==> src/rtl/rx_arp_parser_if.sv <==
`default_nettype none
// ============================================================================
// Module      : rx_arp_parser_if
// Description : RX byte-stream bundle feeding the ARP request detector.
//               RX_DATA  - frame byte
//               RX_VALID - RX_DATA valid this cycle (no backpressure)
//               RX_LAST  - final byte of the frame, qualified by RX_VALID
//               RX_ERR   - frame error, sampled on any valid beat
//               master drives the stream, slave consumes it.
// Revision    : 1.0 - initial release
// ============================================================================
interface rx_arp_parser_if;
    logic [7:0] RX_DATA;
    logic       RX_VALID;
    logic       RX_LAST;
    logic       RX_ERR;

    modport master (output RX_DATA, output RX_VALID, output RX_LAST, output RX_ERR);
    modport slave  (input  RX_DATA, input  RX_VALID, input  RX_LAST, input  RX_ERR);
endinterface
`default_nettype wire

==> src/rtl/rx_arp_parser.sv <==
`default_nettype none
// ============================================================================
// Module      : rx_arp_parser
// Description : Receive-side ARP request detector. Parses frames starting at
//               the destination MAC and, when a well-formed ARP request for
//               FPGA_IP arrives, latches the requester MAC/IP and pulses
//               TRIG_TX_ARP for one cycle after the last byte.
// Ports       : CLK_125M    - RX byte clock
//               SYS_RST     - synchronous active-high reset
//               rx          - RX byte stream (slave modport)
//               TRIG_TX_ARP - one-cycle pulse: request accepted
//               PC_MAC      - sender MAC of last accepted request
//               PC_IP       - sender IP of last accepted request
//               ARP_REQ_CNT - accepted request count (wraps)
// Revision    : 1.0 - initial release
// ============================================================================
module rx_arp_parser #(
    parameter logic [47:0] FPGA_MAC = 48'h00D0_0800_0002,
    parameter logic [31:0] FPGA_IP  = 32'hC0A8_006E
) (
    input  wire logic         CLK_125M,
    input  wire logic         SYS_RST,
    rx_arp_parser_if.slave    rx,
    output logic              TRIG_TX_ARP,
    output logic [47:0]       PC_MAC,
    output logic [31:0]       PC_IP,
    output logic [15:0]       ARP_REQ_CNT
);

    typedef enum logic [1:0] {
        IDLE  = 2'd0,
        PARSE = 2'd1,
        DRAIN = 2'd2
    } state_t;

    state_t      state;
    logic [5:0]  byte_cnt;
    logic        match;
    logic        err_seen;
    logic        dst_bc;       // destination bytes so far all 0xFF
    logic        dst_me;       // destination bytes so far equal FPGA_MAC
    logic [47:0] shadow_mac;
    logic [31:0] shadow_ip;
    logic [15:0] req_cnt;

    logic [7:0]  mac_byte;
    logic [7:0]  ip_byte;
    logic        bc_next;
    logic        me_next;
    logic        byte_ok;
    logic        match_now;
    logic        err_now;
    logic        accept;

    // Byte counter, match flag and destination flags are all returned to
    // their start-of-frame values at every frame end, so the IDLE byte is
    // simply index 0 with no special casing.
    always_comb begin
        mac_byte = 8'h00;
        case (byte_cnt)
            6'd0:    mac_byte = FPGA_MAC[47:40];
            6'd1:    mac_byte = FPGA_MAC[39:32];
            6'd2:    mac_byte = FPGA_MAC[31:24];
            6'd3:    mac_byte = FPGA_MAC[23:16];
            6'd4:    mac_byte = FPGA_MAC[15:8];
            6'd5:    mac_byte = FPGA_MAC[7:0];
            default: mac_byte = 8'h00;
        endcase

        ip_byte = 8'h00;
        case (byte_cnt)
            6'd38:   ip_byte = FPGA_IP[31:24];
            6'd39:   ip_byte = FPGA_IP[23:16];
            6'd40:   ip_byte = FPGA_IP[15:8];
            6'd41:   ip_byte = FPGA_IP[7:0];
            default: ip_byte = 8'h00;
        endcase

        bc_next = dst_bc && (rx.RX_DATA == 8'hFF);
        me_next = dst_me && (rx.RX_DATA == mac_byte);

        byte_ok = 1'b1;
        case (byte_cnt)
            6'd0, 6'd1, 6'd2,
            6'd3, 6'd4, 6'd5:    byte_ok = bc_next || me_next;
            6'd12:               byte_ok = (rx.RX_DATA == 8'h08);
            6'd13:               byte_ok = (rx.RX_DATA == 8'h06);
            6'd14:               byte_ok = (rx.RX_DATA == 8'h00);
            6'd15:               byte_ok = (rx.RX_DATA == 8'h01);
            6'd16:               byte_ok = (rx.RX_DATA == 8'h08);
            6'd17:               byte_ok = (rx.RX_DATA == 8'h00);
            6'd18:               byte_ok = (rx.RX_DATA == 8'h06);
            6'd19:               byte_ok = (rx.RX_DATA == 8'h04);
            6'd20:               byte_ok = (rx.RX_DATA == 8'h00);
            6'd21:               byte_ok = (rx.RX_DATA == 8'h01);
            6'd38, 6'd39,
            6'd40, 6'd41:        byte_ok = (rx.RX_DATA == ip_byte);
            default:             byte_ok = 1'b1;
        endcase

        match_now = match && byte_ok;
        err_now   = err_seen || rx.RX_ERR;
        // Sender fields sit at 22..31, so any last beat at index >= 41 has
        // already shifted the complete sender MAC/IP into the shadows.
        accept    = (state != DRAIN) && match_now && !err_now
                    && (byte_cnt >= 6'd41);
    end

    always_ff @(posedge CLK_125M) begin
        if (SYS_RST) begin
            state       <= IDLE;
            byte_cnt    <= 6'd0;
            match       <= 1'b1;
            err_seen    <= 1'b0;
            dst_bc      <= 1'b1;
            dst_me      <= 1'b1;
            shadow_mac  <= 48'd0;
            shadow_ip   <= 32'd0;
            req_cnt     <= 16'd0;
            TRIG_TX_ARP <= 1'b0;
            PC_MAC      <= 48'd0;
            PC_IP       <= 32'd0;
        end else begin
            TRIG_TX_ARP <= 1'b0;
            if (rx.RX_VALID) begin
                if (rx.RX_LAST) begin
                    if (accept) begin
                        TRIG_TX_ARP <= 1'b1;
                        PC_MAC      <= shadow_mac;
                        PC_IP       <= shadow_ip;
                        req_cnt     <= req_cnt + 16'd1;
                    end
                    state    <= IDLE;
                    byte_cnt <= 6'd0;
                    match    <= 1'b1;
                    err_seen <= 1'b0;
                    dst_bc   <= 1'b1;
                    dst_me   <= 1'b1;
                end else if (state != DRAIN) begin
                    if (byte_cnt >= 6'd22 && byte_cnt <= 6'd27)
                        shadow_mac <= {shadow_mac[39:0], rx.RX_DATA};
                    if (byte_cnt >= 6'd28 && byte_cnt <= 6'd31)
                        shadow_ip  <= {shadow_ip[23:0], rx.RX_DATA};

                    byte_cnt <= (byte_cnt == 6'd63) ? 6'd63 : byte_cnt + 6'd1;
                    match    <= match_now;
                    err_seen <= err_now;
                    dst_bc   <= bc_next;
                    dst_me   <= me_next;

                    // Byte 0 always enters PARSE; a failure seen there is
                    // carried in match/err_seen and diverts on the next beat.
                    if (state == PARSE && (!match_now || err_now))
                        state <= DRAIN;
                    else
                        state <= PARSE;
                end
            end
        end
    end

    assign ARP_REQ_CNT = req_cnt;

endmodule
`default_nettype wire
==> src/flat_wrapper.sv <==
// flat-port wrapper written by rule: the top's interface ports become plain ports
module rx_arp_parser_flat 
#(
    parameter logic [47:0] FPGA_MAC = 48'h00D0_0800_0002,
    parameter logic [31:0] FPGA_IP  = 32'hC0A8_006E
)
  (CLK_125M, SYS_RST, TRIG_TX_ARP, PC_MAC, PC_IP, ARP_REQ_CNT, rx_RX_DATA, rx_RX_VALID, rx_RX_LAST, rx_RX_ERR);
  rx_arp_parser_if rx_i ();
  input  wire logic CLK_125M;
  input  wire logic SYS_RST;
  output logic TRIG_TX_ARP;
  output logic [47:0] PC_MAC;
  output logic [31:0] PC_IP;
  output logic [15:0] ARP_REQ_CNT;
  input wire logic [$bits(rx_i.RX_DATA)-1:0] rx_RX_DATA;
  input wire logic [$bits(rx_i.RX_VALID)-1:0] rx_RX_VALID;
  input wire logic [$bits(rx_i.RX_LAST)-1:0] rx_RX_LAST;
  input wire logic [$bits(rx_i.RX_ERR)-1:0] rx_RX_ERR;
  assign rx_i.RX_DATA = rx_RX_DATA;
  assign rx_i.RX_VALID = rx_RX_VALID;
  assign rx_i.RX_LAST = rx_RX_LAST;
  assign rx_i.RX_ERR = rx_RX_ERR;
  rx_arp_parser #(.FPGA_MAC(FPGA_MAC), .FPGA_IP(FPGA_IP)) u_core (.CLK_125M(CLK_125M), .SYS_RST(SYS_RST), .rx(rx_i), .TRIG_TX_ARP(TRIG_TX_ARP), .PC_MAC(PC_MAC), .PC_IP(PC_IP), .ARP_REQ_CNT(ARP_REQ_CNT));
endmodule
==> config.mk <==
export PLATFORM = asap7
export DESIGN_NAME = rx_arp_parser_flat
export DESIGN_NICKNAME = d
export VERILOG_FILES = /design/src/rtl/rx_arp_parser_if.sv /design/src/rtl/rx_arp_parser.sv /design/src/flat_wrapper.sv
export SDC_FILE = /design/constraint.sdc
export NUM_CORES = 1
export LEC_CHECK = 0
export BUFFER_PORTS_ARGS = -buffer_cell BUFx2_ASAP7_75t_R
export CORE_MARGIN = 2
export CORE_UTILIZATION = 55
export CORNER = TC
export DETAILED_ROUTE_END_ITERATION = 6
export HOLD_SLACK_MARGIN = 2.0
export PLACE_DENSITY = 0.76
export SLEW_MARGIN = 20
export SYNTH_ARGS = -nofsm -noshare
export SYNTH_HDL_FRONTEND = slang
export SYNTH_SLANG_ARGS = --single-unit
export TNS_END_PERCENT = 30
==> constraint.sdc <==
# times in ps, capacitances in fF
create_clock -name CLK_125M -period 440 [get_ports CLK_125M]
set_input_delay 110 -clock CLK_125M [delete_from_list [all_inputs] [get_ports CLK_125M]]
set_output_delay 110 -clock CLK_125M [all_outputs]
set_load 2 [all_outputs]
After elaboration in Yosys (flattened, before gate mapping)
Cells that the tools add are included.
- register bits after elaboration: 189
- logic and storage cells: 96
- input bits: 13
- output and inout bits: 97
- bitwise gates (word level): 2
- reductions and logical operators: 28
- mux-type cells: 18
- add/subtract/negate cells: 2
- $lt $le $gt $ge: 5
- eq/ne operators: 29
- operators with widths (operator ; count):
    case mux 8 bit (3 select lines) ; 2
    == test 6 x 5 -> 1 bit (second input constant) ; 6
    == test 6 bit (second input constant) ; 5
    == test 6 x 4 -> 1 bit (second input constant) ; 4
    2-to-1 mux 6 bit ; 3
    adder 16 x 1 -> 16 bit (second input constant) ; 1
    == test 8 x 3 -> 1 bit (second input constant) ; 2
    == test 8 bit ; 2
    == test 6 x 2 -> 1 bit (second input constant) ; 2
    == test 6 x 3 -> 1 bit (second input constant) ; 2
    >= comparator 6 x 5 -> 1 bit (second input constant) ; 2
    <= comparator 6 x 5 -> 1 bit (second input constant) ; 2
    logical AND 1 bit ; 9
    2-to-1 mux 1 bit ; 9
    == test 8 x 1 -> 1 bit (second input constant) ; 1
    == test 8 x 4 -> 1 bit (second input constant) ; 1
    == test 8 bit (second input constant) ; 1
    zero test 8 bit ; 1
    AND reduction 4 bit ; 2
    case mux 1 bit (7 select lines) ; 1
    adder 6 x 1 -> 6 bit (second input constant) ; 1
    == test 6 x 1 -> 1 bit (second input constant) ; 1
    >= comparator 6 bit (second input constant) ; 1
    zero test 6 bit ; 1
    13 further kinds ; 22

Logic depth before layout (Yosys ltp)
Gate-level depths: netlist of run 1.
- depth in word-level cells: 13
- gate-level depth with buffers: 12
- gate-level depth less buffers: 9

Least setup slack after synthesis of run 1
Ideal clock, no wire load.
- path kind: register to register
- start: register u_core.byte_cnt[0]
- end: register u_core.req_cnt[9], in the netlist u_core.ARP_REQ_CNT[9]
- required time: 419.4 ps
- data arrival time: 399.5 ps
- path slack: 19.9 ps
- path buffers: 2
- library setup time: 20.6 ps
- period minus slack after synthesis: 420.1 ps
- cell stages (with the launch flop): 12
- path through: DFFHQNx1 > INVx1 > BUFx2 > AND4x1 > OAI21x1 > AO32x1 > OR5x1 > OR3x2 > AND2x4 > BUFx6f > OR4x1 > NAND2x1
- longest elaborated chain between the ends: 11
- elaborated cells between the ends (all ways): 39
- those cells by class: order compare: 1; eq/ne: 21; mux: 3; reduce/logical: 14
- RTL lines (what ; line ; text):
    start: declaration ; rx_arp_parser.sv:37 ; logic [5:0] byte_cnt;
    start signal: assignment ; rx_arp_parser.sv:145 ; byte_cnt <= (byte_cnt == 6'd63) ? 6'd63 : byte_cnt + 6'd1;
    == test 6 x 3 -> 1 bit (tied with other cells) ; rx_arp_parser.sv:60, rx_arp_parser.sv:83 ;
    case mux 8 bit (3 select lines) ; rx_arp_parser.sv:60 ; case (byte_cnt)
    == test 8 bit ; rx_arp_parser.sv:80 ; me_next = dst_me && (rx.RX_DATA == mac_byte);
    logical AND 1 bit ; rx_arp_parser.sv:80 ;
    logical OR 1 bit ; rx_arp_parser.sv:85 ; 6'd3, 6'd4, 6'd5: byte_ok = bc_next || me_next;
    case mux 1 bit (7 select lines) ; rx_arp_parser.sv:83 ; case (byte_cnt)
    logical AND 1 bit ; rx_arp_parser.sv:101 ; match_now = match && byte_ok;
    logical AND 1 bit (2 in series) ; rx_arp_parser.sv:105 ; accept = (state != DRAIN) && match_now && !err_now
    logical AND 1 bit (*) ; rx_arp_parser.sv:106 ; && (byte_cnt >= 6'd41);
    AND reduction 3 bit (no source line) (*) ; - ;
    end signal: assignment ; rx_arp_parser.sv:131 ; req_cnt <= req_cnt + 16'd1;
    end: declaration ; rx_arp_parser.sv:44 ; logic [15:0] req_cnt;
Mark *: on every way between the ends. The rest lies on a longest branch, timed or not.
A chain may end at the register's enable or synchronous reset.

Worst setup path after layout of run 1
- start: register u_core.byte_cnt[2]
- end: register u_core.PC_MAC[1]
- longest elaborated chain between the ends: 11
- elaborated cells between the ends (all ways): 39
- those cells by class: order compare: 1; eq/ne: 21; mux: 3; reduce/logical: 14
- RTL lines (what ; line ; text):
    == test 6 x 3 -> 1 bit (tied with other cells) ; rx_arp_parser.sv:60, rx_arp_parser.sv:83 ;
    case mux 8 bit (3 select lines) ; rx_arp_parser.sv:60 ;
    == test 8 bit ; rx_arp_parser.sv:80 ;
    logical AND 1 bit ; rx_arp_parser.sv:80 ;
    logical OR 1 bit ; rx_arp_parser.sv:85 ;
    case mux 1 bit (7 select lines) ; rx_arp_parser.sv:83 ;
    logical AND 1 bit ; rx_arp_parser.sv:101 ;
    logical AND 1 bit (2 in series) ; rx_arp_parser.sv:105 ;
    logical AND 1 bit (*) ; rx_arp_parser.sv:106 ;
    AND reduction 3 bit (no source line) (*) ; - ;
    end signal: assignment ; rx_arp_parser.sv:129 ; PC_MAC <= shadow_mac;
    end: declaration ; rx_arp_parser.sv:25 ; output logic [47:0] PC_MAC,
Marked as above.

==> results.md, run 1 <==
- CP Launch Point: u_core.byte_cnt[2]
- Placer Congestion: 0.555
- Share of cells above drive strength 1: 30.9%
- H-Tree Depth: 4
- DR pass1 iterations: 3
- DRC: 0
- Root Driver: BUFx4
- CP endpoint kind: register
- Hold Crit Depth: 1
- Xor/xnor share of the synthesized area: 1.61%
- Clock transition at path regs: roughly 18 ps
- M3 WL: roughly 1000 um
- Initial Util: 56.2%
- Adder-Cell Fraction of Synth Area: 0%
- Synth unique cells: 38
- Overflow left after global routing: 0
- Initial drt markers: 238
- Max Transition Viols Final: 0
- Failing checks: setup timing
- Area of the multi-input gates: 53.7 um2
- Fin crit share: 100%
- Worst reg-to-reg path cell count: 11
- Fraction of the mapped netlist area in simple logic gates: 15.9%
- Die Y: 18.8 um
- Setup TNS: -0.977 ps
- R2R Path Start: u_core.byte_cnt[2]
- Worst-Margin Slew: 152 ps
- # clock sinks: 189
- Minimum clock period: 441 ps
- Hold-fix buffers, CTS: 0
- Most common cell after layout, fill and taps aside: DFFHQNx1
- LEAKAGE: 141 nW
- Number of port buffers: about 110
- Clk Latency, worst-skew pair: around 85 ps
- Top cells by area, synth: DFFHQNx1, OA211x2, AOI21x1
- Commonest non-fill, non-tap cells in the layout: DFFHQNx1, INVx1, BUFx2
- Placed wire-length estimate: between 1500 and 2000 um
- Setup Viol. Count Final: 1
- RSZ-0062 raised after global routing: true
- Post-synth net total: 949
- Max Fanout on Critical Path: 37
- Hold Startpoint: u_core.PC_MAC[21]
- Seq/Total Area, Yosys: 45.4%
- Final WL: 2220 um
- Routed vias: between 8,000 and 9,000
- FF-to-FF End: u_core.PC_MAC[1]
- M4 wire len: 196 um
- Wirelength per Cell: 1.92 um
- Synth top area share: between 40% and 50%
- Core ar.: roughly 220 um2
- Setup ws final: -0.977 ps
- Fillers: 1,133
- CTS tree: built
- Max Used Layer: M5
- CP required: about 520 ps
- Status: complete, but fails checks
- Global-route wire length before repair: 3590 um
- DRT M2 WL: 937 um
- Die width: 18.8 um
- Row count: 54
- Gr usage total: between 7 and 8%
- Combinational family with the most area after synthesis: compound AO/OA/AOI/OAI gates
- Total CTS buffers: 17
- Reg area: 55.1 um2
- Clock skew: 6.09 ps
- Largest net degree at the start of global routing: 90
- Final core utilization: 64.0%
- # Max-Cap Violations: 0
- Vias in the first global route: 7,143
- Die Area: 355 um2
- Num ports: 110
- Area growth, synth to finish: 13.8%
- Max-slew headroom: 52.6%
- Complex-gate fraction of the synthesized area: 26.7%
- Clock Tree Buf Depth: 2
- Flops & latches, synth: 189
- Pwr/cell area: between 7000 and 8000 mW/mm2
- Final ANT Viol Nets: 0
- Ys Warns: 1
- Synth Instances: 936
- Max Fclk: 2270 MHz
- Leading area contributor after synthesis: DFFHQNx1
- Final nets: 1,048
- Hold EP: u_core.PC_MAC[21]
- CP startpoint kind: register
- Final Hold Vio Count: 0
- Setup CP Type: reg2reg
- Vias per inst: 6.97
- Synthesized area: 121 um2
- Worst VDD drop: 3.15 mV
- Syn avg cell area: roughly 0.13 um2
- Hold Path Class: reg2reg
- Crit path arrival time: 519 ps
- Antenna diode count: 0
- R2r setup slk: -1 ps
[per-layer routing]
layer / track usage (%) / vias to the layer above
M4: 2.71 / 75
M3: 13.7 / 415
M6: 0 / 0
M1: - / 3303
M7: 0 / -
M2: 18.2 / 4268
M5: 1.74 / 0
[cell type report]
type | count | area share, %
multi-input cells | 518 | 38.9
clock buffers | 27 | 4.01
inverters | 161 | 5.12
repair buffers | 148 | 9.18
clock inverters | 5 | 0.592
flip-flops and latches | 189 | 39.9
well taps | 108 | 2.28
[cells in the mapped netlist]
library cell and instances:
DFFHQNx1 189, XNOR2x2 5, OR2x2 5, AND2x4 1, AND5x1 1, OA211x2 91
NAND2x2 1, AOI22x1 1, OR3x1 20, NAND2x1 99, AND2x2 11, AO211x2 3
NAND3x1 1, AO21x1 91, OA31x2 1, NOR3x1 1, BUFx4f 1, AOI211x1 2
AOI21x1 78, OAI21x1 10, INVx1 161, BUFx6f 4, OA21x2 13, OAI22x1 1
OR4x1 12, OR3x2 1, AO221x1 1, NOR2x1 16, BUFx2 51, AND3x1 23
OA33x2 1, AO31x2 1, XOR2x2 5, XNOR2x1 2, AND4x1 10, OR5x1 8
AO32x1 1, BUFx3 13
[critical path, stage by stage, from the launching register on]
cell      delay [ps]
DFFHQNx1          69
BUFx3             30
OR2x2             26
OR3x1             29
AO211x2           25
AO32x1            29
OR5x1             54
OR3x2             47
NAND2x2           28
BUFx12f           26
NAND2x1           13
OA211x2           37
[through the flow]
| step | power [W] | instances | cell area, um2 | hold slack, ps | setup slack (ps) |
|---|---|---|---|---|---|
| floorplan | 0.000560 | 936 | 121 | 51.4 | 19.9 |
| global placement | 0.000567 | 1115 | 130 | 52.7 | 4.89 |
| detailed placement | 0.000567 | 1115 | 130 | 53.0 | 2.48 |
| CTS | 0.00101 | 1147 | 137 | 53.0 | 0.0551 |
| global route | 0.00103 | 1156 | 138 | 52.4 | -7.57 |
| finish | 0.00101 | 1156 | 138 | 51.8 | -0.977 |
[flip-flops by register name, indices dropped and copies added, names as in the netlist, 2 cells and up]
name	count
u_core.ARP_REQ_CNT	16
u_core.shadow_mac	48
u_core.state	2
u_core.byte_cnt	6
u_core.PC_IP	32
u_core.shadow_ip	32
u_core.PC_MAC	48
[worst max path at each step]
stage                        endpoint  slack, ps
2_1_floorplan   u_core.ARP_REQ_CNT[9]         20
3_3_place_gp          u_core.PC_IP[1]          5
3_5_place_dp          u_core.PC_IP[8]          2
4_1_cts        u_core.ARP_REQ_CNT[14]       0.06
5_1_grt             u_core.PC_MAC[38]         -8
6_report             u_core.PC_MAC[1]         -1
[what timing repair did]
| item | in CTS | in global routing |
|---|---|---|
| setup endpoints to repair | 1 | 90 |
| gates cloned | 0 | 2 |
| resized for setup | 1 | 10 |
| setup buffers | 0 | 7 |
| pin swaps | 0 | 20 |
[cells by family (layout without fill, tap and decap cells)]
group           after synthesis  count (layout)
compound gates              295             295
buf+inv                     230             341
simple gates                210             211
flops                       189             189
xor+xnor                     12              12
[power breakdown]
part	switching, W	leakage (nW)	total [W]	internal [W]
sequential	0.000000822	41.4	0.000511	0.000510
clock	0.000193	9.03	0.000460	0.000267
combinational	0.0000222	90.3	0.0000384	0.0000162
total	0.000216	141	0.00101	0.000793
Note: power is estimated with default switching activity, not from simulation.
==> run 2, diff against run 1 <==
--- a/config.mk
+++ b/config.mk
@@ -6,12 +6,14 @@
 export NUM_CORES = 1
 export LEC_CHECK = 0
 export BUFFER_PORTS_ARGS = -buffer_cell BUFx2_ASAP7_75t_R
+export CELL_PAD_IN_SITES_DETAIL_PLACEMENT = 2
+export CELL_PAD_IN_SITES_GLOBAL_PLACEMENT = 2
 export CORE_MARGIN = 2
-export CORE_UTILIZATION = 55
+export CORE_UTILIZATION = 39
 export CORNER = TC
 export DETAILED_ROUTE_END_ITERATION = 6
 export HOLD_SLACK_MARGIN = 2.0
-export PLACE_DENSITY = 0.76
+export PLACE_DENSITY = 0.81
 export SLEW_MARGIN = 20
 export SYNTH_ARGS = -nofsm -noshare
 export SYNTH_HDL_FRONTEND = slang
==> results.md, run 2 (same netlist as run 1, synthesis figures left out) <==
- Seq pwr share: 51.7%
- Commonest non-fill, non-tap cells in the layout: DFFHQNx1, INVx1, BUFx2
- R2R Path Start: u_core.byte_cnt[1]
- LEAKAGE: 141 nW
- Final WL: 2680 um
- DRC: 0
- Largest regs: u_core.PC_MAC x48, u_core.shadow_mac x48
- Core ar.: between 300 and 400 um2
- Max Transition Viols Final: 0
- Pwr/cell area: 7130 mW/mm2
- RSZ-0062 raised after global routing: true
- Setup CP Type: reg2reg
- Root Driver: BUFx4
- Worst-Margin Slew: between 100 and 150 ps
- Worst reg-to-reg path cell count: 10
- Sw Pwr: 0.000212 W
- Clk Latency, worst-skew pair: ~87 ps
- Sw Ratio: 21.5%
- Placed insts: 1,142
- Clock Tree Buf Depth: 2
- Hold Startpoint: u_core.PC_IP[29]
- Status: finished, final reports clean
- Final ANT Viol Nets: 0
- CTS tree: built
- Clock skew: 6.81 ps
- Routed vias: between 8,000 and 9,000
- Combinational Power Share: 4.0%
- Finished Layout Cells: 1,176
- Overflow left after global routing: 0
- Most common cell after layout, fill and taps aside: DFFHQNx1
- Area of the multi-input gates: 53.6 um2
- Number of port buffers: 109
- Vias per inst: between 6 and 7
- Setup ws final: 0.225 ps
- Antenna diode count: 0
- Share of cells above drive strength 1: 30.8%
- Final Hold Vio Count: 0
- Num ports: 110
- CP endpoint kind: register
- Die width: 21.6 um
- # clock sinks: ~190
- Max Fclk: approximately 2300 MHz
- # Max-Cap Violations: 0
- Vias in the first global route: 7,955
- CP startpoint kind: register
- Global-route wire length before repair: around 4300 um
- Crit path arrival time: 509 ps
- Initial Util: 40.0%
- Pre-CTS WS: -7.68 ps
- Placer Congestion: 0.545
- Wirelength per Cell: between 2 and 2.5 um
- Minimum clock period: 440 ps
- Power Internal: between 0.0007 and 0.0008 W
- Die Y: 21.6 um
- Hold slack final: approximately 52 ps
- Fin crit share: 99.9%
- Max-slew headroom: between 50% and 60%
- Hold Path Class: reg2reg
- Total CTS buffers: 17
- Max Used Layer: M5
- Pwr Total: 0.000986 W
- Final nets: 1,049
- Hold-fix buffers, CTS: 0
- H-Tree Depth: 4
- Gr usage total: 7.04%
- Hold Crit Depth: 1
- Worst VDD drop: 2.39 mV
- Largest net degree at the start of global routing: 88
- Reg area: 55.1 um2
- DR pass1 iterations: 4
- CP required: 510 ps
- M3 WL: 1280 um
- Clock transition at path regs: 18 ps
- DRT M2 WL: approximately 1100 um
- Initial drt markers: 173
- M4 wire len: 183 um
- R2r setup slk: 0.2 ps
- Row count: 64
- Fillers: 1,924
- CP Launch Point: u_core.byte_cnt[1]
- Placed wire-length estimate: 1930 um
- Die Area: between 400 and 500 um2
- Clk pwr share: between 40% and 50%
- Setup Viol. Count Final: 0
- Area growth, synth to finish: 14.1%
- Max Fanout on Critical Path: 34
run 2: cell count changes in the layout (fill, tap and decap cells not counted), sizes merged:
| cell | previous run | this run |
|---|---|---|
| AND2 | 13 | 12 |
| BUF | 175 | 177 |
| CKINVDC | 1 | 0 |
run 2: area by class of cell:
cell class                      instances  area share, %
Clock inverter                          4          0.295
Inverter                              161           5.11
Clock buffer                           27           3.80
Tap cell                              128           2.70
Multi-Input combinational cell        517           38.8
Timing Repair Buffer                  150           9.50
Sequential cell                       189           39.8
run 2: path summary, 6_finish.rpt:
| path | end |
|---|---|
| setup / recovery | u_core.PC_MAC[7] |
| hold reg to reg | u_core.PC_IP[29] |
| hold / removal | u_core.PC_IP[29] |
| setup reg to reg | u_core.PC_MAC[7] |
run 2: critical path, cell delays in order (launching register included):
cell      delay, ps
DFFHQNx1         62
BUFx6f           28
OR2x2            27
OR4x1            41
XNOR2x2          28
AO211x2          22
OR5x1            52
OR3x2            42
AND2x6           32
BUFx24           32
AOI21x1          23
run 2: per-layer routing:
layer / GRT usage (%) / vias to the layer above
M3: 13.8 / 260
M5: 1.73 / 0
M4: 2.39 / 80
M2: 16.3 / 4427
M6: 0 / 0
M1: - / 3305
M7: 0 / -
run 2: what timing repair did:
action / CTS / global route
setup buffers: 2 / 1
pin swaps: 0 / 27
endpoints found under the setup margin: 80 / 91
gates resized for setup: 3 / 8
run 2: power groups by stage:
stage | sequential (W) | combinational (W) | clock (W)
2_1_floorplan | 0.000529 | 0.0000315 | 0
3_3_place_gp | 0.000529 | 0.0000392 | 0
3_5_place_dp | 0.000529 | 0.0000395 | 0
4_1_cts | 0.000511 | 0.0000396 | 0.000443
5_1_grt | 0.000509 | 0.0000416 | 0.000458
6_report | 0.000510 | 0.0000394 | 0.000437
run 2: stage by stage:
step                utilization (%)  instance area (um2)  setup TNS [ps]
CTS                            45.5                  138           -10.8
global route                   45.6                  138            -393
floorplan                         -                  121               0
detailed placement             43.5                  132            -126
global placement               43.5                  132           -1.28
finish                         45.6                  138               0
==> run 3, diff against run 2 <==
--- a/config.mk
+++ b/config.mk
@@ -5,11 +5,12 @@
 export SDC_FILE = /design/constraint.sdc
 export NUM_CORES = 1
 export LEC_CHECK = 0
+export ABC_AREA = 1
 export BUFFER_PORTS_ARGS = -buffer_cell BUFx2_ASAP7_75t_R
-export CELL_PAD_IN_SITES_DETAIL_PLACEMENT = 2
-export CELL_PAD_IN_SITES_GLOBAL_PLACEMENT = 2
+export CELL_PAD_IN_SITES_DETAIL_PLACEMENT = 0
+export CELL_PAD_IN_SITES_GLOBAL_PLACEMENT = 1
 export CORE_MARGIN = 2
-export CORE_UTILIZATION = 39
+export CORE_UTILIZATION = 47
 export CORNER = TC
 export DETAILED_ROUTE_END_ITERATION = 6
 export HOLD_SLACK_MARGIN = 2.0
==> results.md, run 3 <==
- Leading area contributor after synthesis: DFFHQNx1
- Crit path arrival time: 509 ps
- Setup Viol. Count Final: 0
- Root Driver: BUFx4
- Hold EP: u_core.ARP_REQ_CNT[14]
- Final core utilization: 54.6%
- Seq pwr share: between 40% and 50%
- Worst VDD drop: between 2 and 3 mV
- Die width: 21.1 um
- Worst reg-to-reg path cell count: 14
- Ys Warns: 1
- LEAKAGE: 158 nW
- Clock transition at path regs: ~19 ps
- Setup TNS: 0 ps
- Largest net degree at the start of global routing: 86
- Share of cells above drive strength 1: 26.8%
- Initial drt markers: between 300 and 400
- Routed vias: 8,942
- CP startpoint kind: register
- Fillers: 1,591
- Die Y: between 20 and 25 um
- RSZ-0062 raised after global routing: true
- Setup CP Type: reg2reg
- Synth unique cells: 31
- Clk pwr share: 46.8%
- Area of the multi-input gates: approximately 67 um2
- Final Hold Vio Count: 0
- Overflow left after global routing: 0
- Reg area: 55.2 um2
- CTS tree: built
- Status: finished, final reports clean
- Synth top area share: between 40 and 50%
- H-Tree Depth: 4
- Ys flop type: DFFHQNx1
- Max Transition Viols Final: 0
- Synth async-reset ratio: 0%
- Top-count cell post-synth: INVx1
- Clock skew: 8.07 ps
- Clk Latency, worst-skew pair: 89 ps
- Synth Instances: 1,113
- Final nets: 1,233
- # Max-Cap Violations: 0
- Hold Startpoint: u_core.ARP_REQ_CNT[14]
- Gr usage total: 7.19%
- Hold slack final: 60.6 ps
- Placed wire-length estimate: 1920 um
- Top cells by area, synth: DFFHQNx1, OAI21x1, NAND2x1
- Seq/Total Area, Yosys: 40.1%
- Most common cell after layout, fill and taps aside: INVx1
- Hold Crit Depth: 1
- Fin crit share: 97.7%
- DR pass1 iterations: 4
- Total CTS buffers: 17
- Combinational Power Share: between 3 and 4%
- Antenna diode count: 0
- R2R Path Start: u_core.byte_cnt[4]
- Largest regs: u_core.PC_MAC x48, u_core.shadow_mac x48
- DRC: 0
- Final WL: 2670 um
- Max-slew headroom: 31.8%
- Wirelength per Cell: ~2.0 um
- CP endpoint kind: register
- Number of port buffers: 109
- Final ANT Viol Nets: 0
- FF-to-FF End: u_core.PC_IP[18]
- Pwr/cell area: 6640 mW/mm2
- Most common library cells after synthesis: INVx1, DFFHQNx1, NAND2x1
- Die Area: about 450 um2
- Flops & latches, synth: 189
- Synthesized area: around 140 um2
- Power Internal: 0.000797 W
- Max Fanout on Critical Path: 28
- Sw Pwr: between 0.0002 and 0.00025 W
- Row count: 62
- Post-synth net total: 1,126
- Global-route wire length before repair: 4230 um
- Hold Path Class: reg2reg
- Syn avg cell area: around 0.12 um2
- Max Fclk: 2330 MHz
- Core ar.: 285 um2
- Worst-Margin Slew: 218 ps
- # clock sinks: 189
- Sw Ratio: 22.8%
- Num ports: 110
- Area growth, synth to finish: 13.1%
- Initial Util: 48.3%
- Vias per inst: 6.59
- Vias in the first global route: 8,157
- Minimum clock period: 430 ps
- Clock Tree Buf Depth: 2
- Commonest non-fill, non-tap cells in the layout: INVx1, DFFHQNx1, NAND2x1
- R2r setup slk: roughly 9.9 ps
- Placer Congestion: 0.551
- CP required: 519 ps
[run 3: cell count changes after synthesis, sizes merged, moves of 10 or more]
cell / before / now
OR3: 21 / 4
AOI21: 78 / 25
OA211: 91 / 81
XOR2: 5 / 16
AND3: 23 / 91
NAND3: 1 / 18
AND4: 10 / 0
NAND2: 100 / 136
OAI21: 10 / 108
NOR2: 16 / 128
AO21: 91 / 11
INV: 161 / 206
[run 3: per-stage QoR]
| step | worst slack, ps | cells | cell area (um2) | total power, W |
|---|---|---|---|---|
| 3_5_place_dp | 1.05 | 1309 | 147 | 0.000569 |
| 6_report | 9.94 | 1357 | 156 | 0.00103 |
| 2_1_floorplan | 31.3 | 1113 | 137 | 0.000560 |
| 3_3_place_gp | 1.32 | 1309 | 147 | 0.000569 |
| 4_1_cts | 2.34 | 1341 | 154 | 0.00104 |
| 5_1_grt | -5.21 | 1357 | 156 | 0.00105 |
[run 3: cell families (layout without fill, tap and decap cells)]
group	Yosys count	in the layout	share of synthesized area [%]
AOI/OAI and AO/OA	236	236	19.8
xor gates and xnor gates	16	16	1.88
buffers and inverters	278	398	11.3
DFF	189	189	40.1
and+or+nand+nor	394	394	27.0
[run 3: worst max-delay path by stage]
stage,slack [ps],cells after the start,endpoint,start
3_5_place_dp,1,13,u_core.ARP_REQ_CNT[0],rx_RX_DATA[6]
5_1_grt,-5,13,u_core.PC_IP[1],u_core.byte_cnt[2]
3_3_place_gp,1,13,u_core.ARP_REQ_CNT[0],rx_RX_DATA[6]
4_1_cts,2,14,u_core.ARP_REQ_CNT[15],u_core.byte_cnt[4]
2_1_floorplan,31,15,u_core.ARP_REQ_CNT[14],u_core.byte_cnt[5]
6_report,10,14,u_core.PC_IP[18],u_core.byte_cnt[4]
[run 3: per-layer routing]
layer,wire length [um],vias up,part of all wire (%),global-route usage [%]
M1,-,3731,-,-
M2,1150,4772,43,17.2
M4,180,87,6.7,2.25
M6,0,0,0,0
M7,0,-,0,0
M3,1240,350,47,13.7
M5,88,2,3.3,2.03
[run 3: power groups by stage]
stage | registers (W) | logic [W] | clock network (W)
after detailed placement | 0.000529 | 0.0000395 | 0
after CTS | 0.000510 | 0.0000395 | 0.000488
after floorplan | 0.000529 | 0.0000317 | 0
after global routing | 0.000509 | 0.0000420 | 0.000502
final | 0.000510 | 0.0000398 | 0.000483
after global placement | 0.000529 | 0.0000397 | 0
[run 3: layout make-up]
type                       count  share of cell area [%]
multi-input combinational    646                    43.0
timing repair buffer         160                    8.74
clock buffer                  24                    3.53
clock inverter                 8                   0.975
sequential                   189                    35.5
inverter                     206                    5.94
tap                          124                    2.32
[run 3: timing repair]
| action | CTS | global route |
|---|---|---|
| gates resized for setup | 2 | 10 |
| pin swaps | 0 | 4 |
| setup buffers | 0 | 16 |
| setup endpoints to repair | 2 | 94 |
| hold buffers | 0 | 0 |
[run 3: critical path, stage by stage (launching register included)]
cell,delay (ps)
DFFHQNx2,75
NAND2x2,29
INVx3,19
NAND2x2,23
AOI21x1,16
NOR2x1,23
AND3x1,32
NOR2x1,15
NAND2x1,14
OAI21x1,18
NAND3x2,32
NOR3x2,30
BUFx10,36
OAI21x1,24
NOR2x1,12
